## src/rtl/word_scroller_if.sv

```systemverilog
// ============================================================================
// word_scroller_if : valid/ready ASCII character stream into the scroller
// Rev 1.0
// ============================================================================
`default_nettype none

interface word_scroller_if;
  logic [7:0] char_in;
  logic       char_valid;
  logic       char_last;
  logic       char_ready;

  modport master (
    output char_in,
    output char_valid,
    output char_last,
    input  char_ready
  );

  modport slave (
    input  char_in,
    input  char_valid,
    input  char_last,
    output char_ready
  );
endinterface

`default_nettype wire

```

## src/rtl/word_scroller.sv

```systemverilog
// ============================================================================
// word_scroller : buffers an ASCII message and scrolls it right-to-left
// across DIGITS display positions, one character per TICKDIV cycles.
// Rev 1.0
// ============================================================================
`default_nettype none

module word_scroller #(
  parameter int DIGITS  = 4,
  parameter int MAXLEN  = 16,
  parameter int TICKDIV = 25_000_000
) (
  input  logic                  clk,
  input  logic                  rst,
  input  logic                  clear,
  word_scroller_if.slave        chr,
  input  logic                  pause,
  output logic [8*DIGITS-1:0]   digit_chars,
  output logic                  scrolling,
  output logic                  step_pulse
);

  localparam int LW = $clog2(MAXLEN + DIGITS + 1);
  localparam int IW = LW + 1;
  localparam int TW = $clog2(TICKDIV);
  localparam int AW = (MAXLEN > 1) ? $clog2(MAXLEN) : 1;

  localparam logic [LW-1:0] C_MAXLEN    = LW'(MAXLEN);
  localparam logic [LW-1:0] C_DIGITS    = LW'(DIGITS);
  localparam logic [TW-1:0] C_TICK_LAST = TW'(TICKDIV - 1);
  localparam logic [7:0]    C_BLANK     = 8'h20;

  typedef enum logic [1:0] {
    IDLE   = 2'd0,
    LOAD   = 2'd1,
    SCROLL = 2'd2
  } state_t;

  state_t          state;
  logic [LW-1:0]   len;
  logic [LW-1:0]   offset;
  logic [TW-1:0]   tick_cnt;
  logic [7:0]      msg_buf [MAXLEN];

  logic            accept;
  logic [LW-1:0]   len_next;
  logic [LW-1:0]   period;
  logic            commit;

  assign chr.char_ready = (state != SCROLL);
  assign scrolling      = (state == SCROLL);
  assign accept         = chr.char_valid && (state != SCROLL);
  assign len_next       = len + LW'(1);
  assign period         = len + C_DIGITS;
  // A full buffer commits even without the last-character marker.
  assign commit         = chr.char_last || (len_next == C_MAXLEN);

  // Message storage has no reset; only entries below len are ever shown.
  always_ff @(posedge clk) begin
    if (accept) begin
      msg_buf[len[AW-1:0]] <= chr.char_in;
    end
  end

  always_ff @(posedge clk) begin
    if (rst || clear) begin
      state      <= IDLE;
      len        <= '0;
      offset     <= '0;
      tick_cnt   <= '0;
      step_pulse <= 1'b0;
    end else begin
      step_pulse <= 1'b0;
      case (state)
        IDLE, LOAD: begin
          if (accept) begin
            len <= len_next;
            if (commit) begin
              state    <= SCROLL;
              offset   <= '0;
              tick_cnt <= '0;
            end else begin
              state    <= LOAD;
            end
          end
        end
        SCROLL: begin
          if (!pause) begin
            if (tick_cnt == C_TICK_LAST) begin
              tick_cnt   <= '0;
              step_pulse <= 1'b1;
              offset     <= (offset == period - LW'(1)) ? '0 : offset + LW'(1);
            end else begin
              tick_cnt   <= tick_cnt + TW'(1);
            end
          end
        end
        default: begin
          state <= IDLE;
        end
      endcase
    end
  end

  // Window index into the virtual string: leading DIGITS blanks, then the
  // message. offset+k stays below 2*period, so one conditional subtract wraps it.
  for (genvar k = 0; k < DIGITS; k++) begin : g_digit
    logic [IW-1:0] raw;
    logic [IW-1:0] idx;
    logic [AW-1:0] pos;

    assign raw = IW'(offset) + IW'(k);
    assign idx = (raw >= IW'(period)) ? raw - IW'(period) : raw;
    assign pos = AW'(idx - IW'(DIGITS));
    assign digit_chars[8*(DIGITS-k)-1 -: 8] =
      (scrolling && (idx >= IW'(DIGITS))) ? msg_buf[pos] : C_BLANK;
  end

endmodule

`default_nettype wire

```

## src/flat_wrapper.sv

```systemverilog
// flat-port wrapper written by rule: the top's interface ports become plain ports
module word_scroller_flat 
#(
  parameter int DIGITS  = 4,
  parameter int MAXLEN  = 16,
  parameter int TICKDIV = 25_000_000
)
  (clk, rst, clear, pause, digit_chars, scrolling, step_pulse, chr_char_in, chr_char_valid, chr_char_last, chr_char_ready);
  word_scroller_if chr_i ();
  input  logic clk;
  input  logic rst;
  input  logic clear;
  input  logic pause;
  output logic [8*DIGITS-1:0] digit_chars;
  output logic scrolling;
  output logic step_pulse;
  input wire logic [$bits(chr_i.char_in)-1:0] chr_char_in;
  input wire logic [$bits(chr_i.char_valid)-1:0] chr_char_valid;
  input wire logic [$bits(chr_i.char_last)-1:0] chr_char_last;
  output wire logic [$bits(chr_i.char_ready)-1:0] chr_char_ready;
  assign chr_i.char_in = chr_char_in;
  assign chr_i.char_valid = chr_char_valid;
  assign chr_i.char_last = chr_char_last;
  assign chr_char_ready = chr_i.char_ready;
  word_scroller #(.DIGITS(DIGITS), .MAXLEN(MAXLEN), .TICKDIV(TICKDIV)) u_core (.clk(clk), .rst(rst), .clear(clear), .chr(chr_i), .pause(pause), .digit_chars(digit_chars), .scrolling(scrolling), .step_pulse(step_pulse));
endmodule
```

## config.mk

```make
export PLATFORM = ihp-sg13g2
export DESIGN_NAME = word_scroller_flat
export DESIGN_NICKNAME = d
export VERILOG_FILES = /design/src/rtl/word_scroller_if.sv /design/src/rtl/word_scroller.sv /design/src/flat_wrapper.sv
export SDC_FILE = /design/constraint.sdc
export NUM_CORES = 1
export LEC_CHECK = 0
export CAP_MARGIN = 20
export CORE_AREA = 22 22 218 221
export CTS_CLUSTER_SIZE = 8
export DETAILED_ROUTE_END_ITERATION = 7
export DIE_AREA = 0 0 240 243
export DONT_BUFFER_PORTS = 1
export HOLD_SLACK_MARGIN = 0.12
export PLACE_DENSITY = 0.82
export SLEW_MARGIN = 20
export SYNTH_ARGS = -nofsm -noshare
export SYNTH_HDL_FRONTEND = slang
export SYNTH_SLANG_ARGS = --single-unit
```

## constraint.sdc

```tcl
create_clock -name clk -period 3.4 [get_ports clk]
set_input_delay 0.17 -clock clk [delete_from_list [all_inputs] [get_ports clk]]
set_output_delay 0.17 -clock clk [all_outputs]
set_load 0.01 [all_outputs]
```

# Word level (Yosys, flattened, before mapping)
# Memories as Yosys holds them, arrays and structs flattened.
# Index checks and enable logic that the tools add are counted.
totals:
  mem_bits_rw: 128
  ff_bits: 38
  memories: 1
  output_inout_bits: 35
mem_list:
  columns: ["name", "words", "width", "read_ports", "rd_clocked_by_memory_dff", "write_ports", "line", "rtl"]
  rows:
  - ["u_core.msg_buf", 16, 8, 4, 0, 1, "word_scroller.sv:43", "logic [7:0] msg_buf [MAXLEN];"]
op_classes:
  bitwise: 1
  magnitude_cmp: 8
  n_addsub: 16
  mux: 25
  reduce_logical: 15
  n_eq_ne: 10
op_table:
  columns: ["operator", "n"]
  rows:
  - ["two-way mux 25 bit", 4]
  - ["case mux 25 bit (2 select lines)", 1]
  - ["two-way mux 8 bit", 4]
  - ["adder 25 x 1 -> 25 bit, second input constant", 1]
  - ["== test 25 bit, second input constant", 1]
  - ["two-way mux 5 bit", 5]
  - [">= comparator 6 x 3 -> 1 bit, second input constant", 4]
  - ["two-way mux 6 bit", 4]
  - [">= comparator 6 x 5 -> 1 bit", 3]
  - ["subtractor 6 x 5 -> 6 bit", 3]
  - ["subtractor 4 x 3 -> 4 bit, second input constant", 4]
  - ["adder 5 x 2 -> 6 bit, second input constant", 2]
  - ["adder 5 x 1 -> 5 bit, second input constant", 2]
  - ["case mux 5 bit (2 select lines)", 1]
  - ["adder 5 x 1 -> 6 bit, second input constant", 1]
  - ["!= test 2 bit, second input constant", 3]
  - ["subtractor 5 x 5 -> 6 bit", 1]
  - ["adder 5 x 3 -> 5 bit, second input constant", 1]
  - ["== test 5 bit", 1]
  - ["== test 5 bit, second input constant", 1]
  - [">= comparator 5 bit", 1]
  - ["logical AND 1 bit", 5]
  - ["AND reduction 5 bit", 1]
  - ["subtractor 5 x 1 -> 5 bit, second input constant", 1]
  - ["14 further kinds", 20]

# Depth between registers and ports, before layout
# Gate-level depths: netlist of run 1.
depth:
  word_depth: 7
  depth_mapped: 18

# Least setup slack after synthesis of run 1
# No wires, ideal clock.
synth_path:
  kind: "reg2out"
  from: "register u_core.len[1]"
  to: "output digit_chars[26]"
  stages_incl_launch_ff: 17
  slack_ns: 1.300
  arrival_ns: 1.930
  t_required_ns: 3.230
  n_path_buf: 6
  cell_sequence: "dfrbpq_1 buf_16 nor2b_1 buf_2 a21oi_1 buf_4 a221oi_1 a21oi_2 or2_1 buf_2 nand2_1 xnor2_1 buf_4 buf_4 mux4_1 a22oi_1 a21oi_1"
synth_between:
  elab_chain_cells: 6
synth_rtl:
  columns: ["element", "line", "rtl"]
  rows:
  - ["start: declaration", "word_scroller.sv:40", "logic [LW-1:0] len;"]
  - ["start signal: assignment", "word_scroller.sv:77", "len <= len_next;"]
  - ["adder 5 x 3 -> 5 bit (*)", "word_scroller.sv:54", "assign period = len + C_DIGITS;"]
  - ["subtractor 5 x 5 -> 6 bit or >= comparator 5 bit (tied branches)", "word_scroller.sv:113", "assign idx = (raw >= IW'(period)) ? raw - IW'(period) : raw;"]
  - ["two-way mux 6 bit (*)", "word_scroller.sv:113", null]
  - ["subtractor 4 x 3 -> 4 bit or >= comparator 6 x 3 -> 1 bit (tied branches)", "word_scroller.sv:114, word_scroller.sv:116", null]
  - ["memory read (16 x 8 bit) or logical AND 1 bit (tied branches)", null, null]
  - ["two-way mux 8 bit (*)", "word_scroller.sv:116", "(scrolling && (idx >= IW'(DIGITS))) ? msg_buf[pos] : C_BLANK;"]
  - ["end: declaration", "flat_wrapper.sv:14", "output logic [8*DIGITS-1:0] digit_chars;"]
# Every way passes the cells marked *; elsewhere a longest branch is shown, timed or not.

# Worst setup path in the final report of run 1
layout_path:
  from: "register u_core.len[2]"
  to: "output digit_chars[22]"
layout_between:
  elab_chain_cells: 6
layout_rtl:
  columns: ["element", "line"]
  rows:
  - ["adder 5 x 3 -> 5 bit (*)", "word_scroller.sv:54"]
  - ["subtractor 6 x 5 -> 6 bit or >= comparator 6 x 5 -> 1 bit (tied branches)", "word_scroller.sv:113"]
  - ["two-way mux 6 bit (*)", "word_scroller.sv:113"]
  - ["subtractor 4 x 3 -> 4 bit or >= comparator 6 x 3 -> 1 bit (tied branches)", "word_scroller.sv:114, word_scroller.sv:116"]
  - ["memory read (16 x 8 bit) or logical AND 1 bit (tied branches)", null]
  - ["two-way mux 8 bit (*)", "word_scroller.sv:116"]
# Marked as above.

==> summary.md, run 1 <==
| Metric | Value |
|---|---|
| Status | complete, but fails checks |
| Failing checks | max-fanout violations |
| Fin Clk Skew | 0.0134 ns |
| Post-Route WL | about 52 mm |
| Hpwl dp | a little under 40 mm |
| Largest net degree at the start of global routing | 17 |
| Crit Path Class | reg2out |
| Largest delay share family, worst path | compound AO/OA/AOI/OAI gates |
| Hold Path Depth | 4 |
| DR pass1 iterations | 5 |
| Clock latency on the worst-skew pair | 0.38 ns |
| TAP cells | 0 |
| Worst Hold Slack | 0.165 ns |
| Pins over their fanout limit | 1 |
| Hold path start | chr_char_last |
| Finished Cell Area | approximately 26000 um^2 |
| CTS max path bufs | 3 |
| First-pass GRT wire length | between 70 and 80 mm |
| Die H | around 240 um |
| Routed wl Metal4 | 5.47 mm |
| Gr usage total | between 10 and 15% |
| Clk network pwr share | about two fifths |
| Metal3 WL post-DR | roughly 22 mm |
| Share of cells above drive strength 1 | approximately 7.7% |
| Area leader, netlist | dfrbpq_1 |
| Cell Rows | 52 |
| Period minus WS final | approximately 3.3 ns |
| Yosys cell types | 40 |
| Critical Path AT | about 3.1 ns |
| Clk root buf | buf_8 |
| Slew Limit Fails | 0 |
| Initial antenna violation count | 0 |
| Worst Path Buf+Inv | 3 |
| Cell area after placement | 23500 um^2 |
| Peak supply drop | between 10 and 15 mV |
| Delay of the slowest critical-path stage | ~0.24 ns |
| Routability Congestion | between 0.5 and 0.6 |
| Initial Util | between 60% and 70% |
| CP Data Required Time | about 3.2 ns |
| Synthesis-stage register bit count | ~170 |
| GRT Residual Overflow | 0 |
| Synth cell count leaders | buf_1, mux2_1, dfrbpq_1, mux4_1, nand2_1 |
| Reg clk slew, reported paths | roughly 0.030 ns |
| Final Total Pwr | ~5100 uW |
| H-tree depth | 5 |
| Critical Path, Cell by Cell | buf_1 -> buf_2 -> nand2_2 -> xnor2_1 -> buf_1 -> o21ai_1 -> a21o_1 -> a221oi_1 -> or3_1 -> a22oi_1 -> nand2b_2 -> o21ai_1 -> nor2_2 -> a22oi_1 -> o21ai_1 |
| Routed Metal2 length | between 20 and 25 mm |
| Tcrit/Tclk final | 95.8% |
| Die area | around 60000 um^2 |
| Layout Nets | about 1500 |
| Pwr per Cell Area | 198 nW/um^2 |
| Initial DRC count | 1036 |
| Primary FF master, synth | dfrbpq_1 |
| Hold Fails Final Rpt | 0 |
| Critical Path Sink Type | output pin |
| Vias in the first global route | between 10000 and 15000 |
| Final setup fails | 0 |
| Reg-to-Reg Start | u_core.len[2] |
| Fillers | between 1500 and 2000 |
| R2R Path End | u_core.tick_cnt[22] |
| Leakage | between 0.9 and 1 uW |
| Worst Hold Class | in2reg |
| Gate power share | 4.3% |
| Max_cap viols | 0 |
| Top-count cell post-synth | buf_1 |
| Syn Inst Count | 1358 |
| R2R setup slack | 1.10 ns |
| Syn Area/Cell | ~18 um^2 |
| Die W | 240 um |
| Mean routed wirelength per cell | between 30 and 40 um |
| Switching power | between 800 and 900 uW |
| Worst-path maximum fanout | 8 |
| Vias per cell | 7.48 |
| Inserted Clock Buffers | between 40 and 50 |
| Slew @ Worst Pin | roughly 0.6 ns |
| Sw frac | 16.6% |
| Final setup TNS | 0 ns |
| Layout overhead on the synthesized area | 4.67% |
| Top cell type's share of synthesized area | between 30% and 40% |
| ANT nets after route | 0 |
| Internal power | roughly 4200 uW |
| Slowest CP cell | dfrbpq_1 |
| Sequential area share after synthesis | 33.2% |
| Post-synthesis cell area | roughly 25000 um^2 |
| Routed vias | ~11000 |
| Total I/O pin count | between 40 and 50 |
| Synth area leaders | dfrbpq_1, mux4_1, mux2_1 |
| CTS Sinks | between 150 and 200 |
| Antenna Cells | 0 |
| Setup crit start kind | flop |
| DRC viols | 0 |
| Relative slew slack | 76.1% |
| Most frequent cell on the critical path | o21ai_1 |
| WHS Endpoint | u_core.state[1] |
| Yosys warns | 1 |
| Sequential share of power | between 50% and 60% |
| Reg2Reg Depth | 13 |
| Core area | 38500 um^2 |
| CTS tree | done |
| Maximum clock frequency | 307 MHz |
| IO buf count | 0 |
==> metrics by stage <==
step           util (%)  std cells  setup WS, ns
5_1_grt            66.7       1449       -0.0677
3_3_place_gp       61.0       1335         0.388
3_5_place_dp       61.0       1335         0.387
2_1_floorplan         -       1523          1.30
4_1_cts            65.7       1406        0.0109
6_report           66.7       1449         0.141
==> cell usage in the layout, fill, tap and decap left out, types with 5 or more instances in the layout <==
cell | Yosys | routed
nor3_1 | 19 | 19
nor4_1 | 5 | 5
nor2_2 | 5 | 8
mux2_1 | 184 | 184
nand4_1 | 6 | 6
nand2b_1 | 17 | 17
nand3_1 | 22 | 22
o21ai_1 | 73 | 73
a21oi_1 | 55 | 53
buf_4 | 31 | 5
inv_1 | 27 | 32
mux4_1 | 109 | 109
xor2_1 | 18 | 18
a22oi_1 | 49 | 49
buf_2 | 24 | 23
buf_8 | 28 | 37
a21o_1 | 19 | 19
nor2_1 | 79 | 76
a21oi_2 | 3 | 5
tiehi | 1 | 166
buf_1 | 198 | 112
or2_1 | 10 | 10
buf_16 | 6 | 16
and2_1 | 21 | 21
dlygate4sd3_1 | 0 | 14
nor2b_1 | 18 | 16
a221oi_1 | 18 | 18
xnor2_1 | 35 | 35
nand2_1 | 83 | 83
dfrbpq_1 | 166 | 166
==> area by class of cell <==
type,instances,area (um^2),share of cell area (%)
clock buffers,49,1500,5.86
clock inverters,6,32.7,0.127
inverters,30,171,0.664
multi-input cells,874,13200,51.5
flip-flops and latches,166,8130,31.7
tie cells,166,1200,4.69
repair buffers,158,1420,5.52
==> worst min-delay path, delay by kind of cell <==
family                 cells  cell delay (ns)
and+or+nand+nor            2             0.16
buffers and inverters      1             0.09
AOI/OAI and AO/OA          1             0.08
==> registers in the layout, summed over array words and instances (netlist names) <==
signal             flops
u_core.msg_buf       128
u_core.tick_cnt       25
u_core.len             5
u_core.offset          5
u_core.state           2
u_core.step_pulse      1
==> power by group through the flow <==
stage / clock [uW] / sequential, uW / combinational, uW
3_5_place_dp: 0 / 2820 / 184
6_report: 2070 / 2800 / 221
5_1_grt: 2160 / 2810 / 239
3_3_place_gp: 0 / 2810 / 180
4_1_cts: 2070 / 2800 / 208
2_1_floorplan: 0 / 2760 / 235
==> how the worst max path moves through the flow <==
stage | start | slack (ns) | endpoint | cells after the start
2_1_floorplan | u_core.len[1] | 1.30 | digit_chars[26] | 16
3_3_place_gp | u_core.len[1] | 0.39 | digit_chars[20] | 15
3_5_place_dp | u_core.len[1] | 0.39 | digit_chars[22] | 15
4_1_cts | u_core.offset[1] | 0.01 | digit_chars[0] | 17
5_1_grt | u_core.offset[1] | -0.07 | digit_chars[0] | 18
6_report | u_core.len[2] | 0.14 | digit_chars[22] | 15
==> kinds of logic after synthesis <==
| kind of cell | count (synthesis) | share of synthesized area (%) |
|---|---|---|
| compound gates | 217 | 9.13 |
| simple gates | 311 | 10.9 |
| mux | 293 | 30.5 |
| flops | 166 | 33.2 |
| xor+xnor | 53 | 3.14 |
| other cells | 1 | 0.0296 |
| buf+inv | 317 | 13.1 |
==> timing repair <==
item	in CTS	in global routing
setup buffers	2	27
cloned	0	0
endpoints found under the hold margin	138	0
endpoints found under the setup margin	4	31
hold buffers	14	0
resized for setup	0	21
pin swaps	1	11
==> layer usage <==
metal   share of wire, %  vias to the layer above  GRT usage [%]
Metal4                11                       42           1.06
Metal1                 -                     4986              -
Metal3                43                      775           17.5
Metal5              0.89                        -              0
Metal2                46                     5032           28.4
No activity file was read; power rests on OpenSTA's default activity.
==> inputs of run 2 (changes only) <==
--- a/config.mk
+++ b/config.mk
@@ -5,14 +5,14 @@
 export SDC_FILE = /design/constraint.sdc
 export NUM_CORES = 1
 export LEC_CHECK = 0
-export CAP_MARGIN = 20
+export CAP_MARGIN = 10
 export CORE_AREA = 22 22 218 221
 export CTS_CLUSTER_SIZE = 8
 export DETAILED_ROUTE_END_ITERATION = 7
 export DIE_AREA = 0 0 240 243
 export DONT_BUFFER_PORTS = 1
 export HOLD_SLACK_MARGIN = 0.12
-export PLACE_DENSITY = 0.82
+export PLACE_DENSITY = 0.91
 export SLEW_MARGIN = 20
 export SYNTH_ARGS = -nofsm -noshare
 export SYNTH_HDL_FRONTEND = slang
==> run 2 against run 1 <==
The flow still finishes with violations (max-fanout violations). Core utilization increased by 0.090 points. Worst hold slack improved by 0.035 ns. Sequential share of layout area about the same. Non-clock buffer count decreased by 2. Power increased by 0.78%. Global-route usage increased by 1.3 points. Critical path depth decreased by 2. Register-to-register slack improved by 0.17 ns. Critical path type unchanged. Largest power group unchanged. Highest routed layer unchanged.
==> summary.md, run 2 (synthesized netlist as in run 1, its figures left out) <==
| Metric | Value |
|---|---|
| Routed Metal2 length | between 20 and 30 mm |
| Highest-count cells in the layout ignoring fill and taps | mux2_1, dfrbpq_1, tiehi |
| Core area | between 30000 and 40000 um^2 |
| Mean routed wirelength per cell | roughly 41 um |
| Crit Path Class | reg2out |
| Failing checks | max-fanout violations |
| Highest metal used | Metal5 |
| Slew Limit Fails | 0 |
| Largest net degree at the start of global routing | 17 |
| Initial antenna violation count | 1 |
| Cell Rows | 52 |
| CTS tree | done |
| ANT nets after route | 0 |
| Fin Clk Skew | between 0.008 and 0.009 ns |
| Routed vias | around 12000 |
| Hold Path Depth | 4 |
| Worst Hold Class | in2reg |
| Initial Util | a little under two thirds |
| Pins over their fanout limit | 1 |
| Delay of the slowest critical-path stage | 0.34 ns |
| CTS max path bufs | 3 |
| Most frequent cell on the critical path | buf_1 |
| Vias per cell | 8.11 |
| Gr usage total | 12.7% |
| Setup WS post-layout | around 0.015 ns |
| Status | complete, but fails checks |
| Pwr per Cell Area | roughly 200 nW/um^2 |
| Hpwl dp | slightly below 40 mm |
| Maximum clock frequency | slightly below 300 MHz |
| Leakage | about 1 uW |
| CTS Sinks | 166 |
| Die area | between 50000 and 60000 um^2 |
| Clk root buf | buf_8 |
| Layout overhead on the synthesized area | 4.81% |
| Initial DRC count | 1645 |
| Antenna Cells | 0 |
| RSZ-0062 raised after global routing | true |
| Layout Nets | 1457 |
| Total I/O pin count | between 40 and 50 |
| Placement Setup Slack | approximately 0.35 ns |
| H-tree depth | 5 |
| Commonest non-fill, non-tap cell in the layout | mux2_1 |
| Relative slew slack | 75.6% |
| CP Data Required Time | 3.23 ns |
| Worst-path maximum fanout | 8 |
| Reg2Reg Depth | 12 |
| IO buf count | 0 |
| Metal3 WL post-DR | around 24 mm |
| Hold Fails Final Rpt | 0 |
| Routability Congestion | between 0.6 and 0.7 |
| Tcrit/Tclk final | ~100% |
| Clock latency on the worst-skew pair | about 0.38 ns |
| Reg clk slew, reported paths | around 0.03 ns |
| DR pass1 iterations | 5 |
| Die W | between 200 and 250 um |
| DRC viols | 0 |
| Critical Path, Cell by Cell | buf_1 -> buf_1 -> nand2_1 -> xnor2_1 -> a21oi_1 -> o21ai_1 -> nand2_1 -> nand2b_1 -> nor2b_2 -> buf_1 -> mux4_1 -> a22oi_1 -> a21oi_1 |
| Critical Path AT | ~3.2 ns |
| Final setup fails | 0 |
| Max_cap viols | 0 |
| TAP cells | 0 |
| Slowest CP cell | mux4_1 |
| Die H | around 240 um |
| Final setup TNS | 0 ns |
| Inserted Clock Buffers | approximately 50 |
| Layout Utilization | about 67% |
| Largest register FFs | about 130 |
| Slew @ Worst Pin | between 0.6 and 0.7 ns |
| First-pass GRT wire length | roughly 84 mm |
| Peak supply drop | about 13 mV |
| Final Total Pwr | about 5100 uW |
| Vias in the first global route | around 11000 |
| Setup crit start kind | flop |
| Share of cells above drive strength 1 | under 10% |
| Critical Path Sink Type | output pin |
| Routed wl Metal4 | ~9.6 mm |
| GRT Residual Overflow | 0 |
| Post-Route WL | ~60 mm |
| Period minus WS final | ~3.4 ns |
==> run 2: worst max-delay path: cells and delay by family, from the launching register on <==
| family | cells | cell delay [ns] |
|---|---|---|
| compound gates | 4 | 0.68 |
| simple gates | 4 | 0.53 |
| xor+xnor | 1 | 0.29 |
| mux | 1 | 0.34 |
| flops | 1 | 0.24 |
| buf+inv | 3 | 0.75 |
==> run 2: what timing repair did <==
action | CTS | global route
setup endpoints to repair | 7 | 29
endpoints found under the hold margin | 145 | 0
setup buffers | 0 | 29
pin swaps | 0 | 10
hold buffers | 15 | 0
gates cloned | 0 | 0
resized for setup | 5 | 9
==> run 2: layout make-up <==
type,count,area (um^2)
multi-input cells,874,13200
fillers,1560,12800
flip-flops and latches,166,8130
clock buffers,49,1500
repair buffers,156,1450
tie cells,166,1200
inverters,30,169
clock inverters,6,32.7
==> run 2: through the flow <==
stage / cell area (um^2) / hold WS (ns) / std cells
after floorplan: 25700 / 0.231 / 1523
after global placement: 23500 / 0.233 / 1331
after detailed placement: 23500 / 0.239 / 1331
after CTS: 25300 / 0.143 / 1401
after global routing: 25700 / 0.198 / 1447
final: 25700 / 0.200 / 1447
==> run 2: where the power goes <==
group	total, uW	switching, uW	internal, uW
Sequential	2800	74.2	2730
Clock	2100	694	1400
Combinational	234	116	119
Total	5140	884	4250
==> run 2: path summary, 6_finish.rpt <==
| check | from | to | slack [ns] |
|---|---|---|---|
| worst min register to register | u_core.offset[4] | u_core.offset[4] | 0.29 |
| worst min-delay path | chr_char_last | u_core.state[1] | 0.20 |
| worst max-delay path | u_core.offset[1] | digit_chars[12] | 0.01 |
| worst max register to register | u_core.len[2] | u_core.tick_cnt[22] | 1.27 |
==> run 2: layer usage <==
| layer | track usage (%) | vias to the layer above |
|---|---|---|
| Metal2 | 31.6 | 5435 |
| Metal5 | 0.207 | - |
| Metal3 | 18.0 | 1258 |
| Metal4 | 2.84 | 57 |
| Metal1 | - | 4979 |
==> inputs of run 3 (changes only) <==
==> constraint.sdc (replaced) <==
create_clock -name clk -period 3.23 [get_ports clk]
set_input_delay 0.1615 -clock clk [delete_from_list [all_inputs] [get_ports clk]]
set_output_delay 0.1615 -clock clk [all_outputs]
set_load 0.01 [all_outputs]
==> run 3 against run 2 <==
The run ends with max-fanout violations, negative setup slack unresolved. Register-to-register slack worse by 0.09 ns. Global-route usage grew 0.49 points. Clock skew up 0.0030 ns.
==> summary.md, run 3 (synthesized netlist as in run 1, its figures left out) <==
| Metric | Value |
|---|---|
| Vias per cell | around 8.5 |
| Vias in the first global route | approximately 11000 |
| Final setup fails | 14 |
| Setup crit start kind | flop |
| Hpwl dp | between 40 and 50 mm |
| CTS max path bufs | 3 |
| Maximum clock frequency | approximately 300 MHz |
| Worst Hold Class | reg2reg |
| Mean routed wirelength per cell | ~44 um |
| CTS Sinks | ~170 |
| Total I/O pin count | 49 |
| Routed vias | around 13000 |
| Core area | 38500 um^2 |
| Gr usage total | between 10% and 20% |
| Status | complete, but fails checks |
| Placement Setup Slack | approximately 0.25 ns |
| Clock latency on the worst-skew pair | ~0.39 ns |
| Relative slew slack | between 70 and 80% |
| DR pass1 iterations | 7 |
| Post-Route WL | around 66 mm |
| Share of cells above drive strength 1 | 10.7% |
| Peak supply drop | around 3.4 mV |
| Max_cap viols | 0 |
| Setup WS post-layout | -0.104 ns |
| Critical Path AT | approximately 3.2 ns |
| Pwr per Cell Area | just over 200 nW/um^2 |
| H-tree depth | 5 |
| First-pass GRT wire length | about 86 mm |
| Failing checks | max-fanout violations, negative setup slack |
| Final Total Pwr | about 5400 uW |
| Routability Congestion | roughly 0.58 |
| Layout overhead on the synthesized area | 6.50% |
| Non-Filler Instances | about 1500 |
| Reg clk slew, reported paths | ~0.030 ns |
| Initial antenna violation count | 1 |
| Hold Fails Final Rpt | 0 |
| Commonest non-fill, non-tap cell in the layout | mux2_1 |
| Largest net degree at the start of global routing | 17 |
| Largest register FFs | about 130 |
| Initial DRC count | 1814 |
| Initial Util | 63.7% |
| Highest-count cells in the layout ignoring fill and taps | mux2_1, tiehi, dfrbpq_1 |
| Metal3 WL post-DR | about 24 mm |
| Worst-path maximum fanout | 8 |
| CTS tree | done |
| Die H | approximately 240 um |
| Slew Limit Fails | 0 |
| Crit Path Class | reg2out |
| Routed Metal2 length | 27.2 mm |
| Routed wl Metal4 | around 13 mm |
| Die W | roughly 240 um |
| ANT nets after route | 0 |
| Pins over their fanout limit | 1 |
| Leakage | between 0.9 and 1 uW |
| Tcrit/Tclk final | 103% |
| TAP cells | 0 |
| Inserted Clock Buffers | 49 |
| DRC viols | 0 |
| Period minus WS final | around 3.3 ns |
| Slew @ Worst Pin | 0.640 ns |
| Clk root buf | buf_8 |
| IO buf count | 0 |
| Final setup TNS | -0.682 ns |
| Highest metal used | Metal5 |
| Cell Rows | 52 |
| Layout Nets | about 1500 |
| Die area | 58300 um^2 |
| Placed Cells | ~1300 |
| Layout Utilization | approximately 68% |
| GRT Residual Overflow | 0 |
| Antenna Cells | 0 |
| CP Data Required Time | a little over 3 ns |
| Critical Path Sink Type | output pin |
| Fin Clk Skew | approximately 0.012 ns |
==> run 3: changes by cell type in the layout (fill, tap and decap cells not counted), moves of 3 or more <==
cell and change:
buf_1 +8, dfrbpq_2 +3, buf_2 +25, dfrbpq_1 -3, inv_2 +3, buf_4 +7, inv_1 -3
==> run 3: cell type report <==
type	instances	area, um^2
repair buffers	196	1830
inverters	30	174
clock buffers	49	1500
fillers	1508	12400
tie cells	166	1200
flip-flops and latches	166	8140
multi-input cells	874	13200
clock inverters	6	32.7
==> run 3: metal layers <==
layer / track usage, % / vias to the layer above
Metal1: - / 5059
Metal2: 33.0 / 5769
Metal3: 17.7 / 1589
Metal4: 4.03 / 159
Metal5: 0.260 / -
==> run 3: timing repair <==
action,CTS,global route
hold buffers,16,0
setup buffers,23,32
setup endpoints to repair,31,32
hold endpoints to repair,144,0
gates resized for setup,6,54
pin swaps,8,15
==> run 3: final timing paths <==
check	start	endpoint	slack, ns	depth (start not counted)
min	u_core.tick_cnt[24]	u_core.tick_cnt[24]	0.30	2
max	u_core.len[0]	digit_chars[26]	-0.10	13
max reg2reg	u_core.offset[4]	u_core.offset[4]	1.18	11
min reg2reg	u_core.tick_cnt[24]	u_core.tick_cnt[24]	0.30	2
==> run 3: metrics by stage <==
step           instance area (um^2)  hold WS (ns)
2_1_floorplan                 25700         0.222
3_3_place_gp                  23500         0.225
3_5_place_dp                  23500         0.229
4_1_cts                       25500         0.298
5_1_grt                       26100         0.320
6_report                      26100         0.302
==> run 3: power breakdown <==
part / internal (uW) / total (uW) / switching, uW
Clock: 1480 / 2230 / 748
Combinational: 127 / 256 / 130
Sequential: 2870 / 2950 / 76.0
Total: 4480 / 5430 / 953
==> run 3: critical path: stages, from the launching register on <==
cell and delay, ns:
dfrbpq_2 0.22, buf_2 0.13, nor2b_2 0.17, nand2_1 0.14
a221oi_1 0.15, buf_2 0.14, a21oi_2 0.09, o21ai_1 0.19
xor2_1 0.31, inv_2 0.29, nor2_2 0.29, a22oi_1 0.24
a21oi_1 0.24, buf_4 0.17
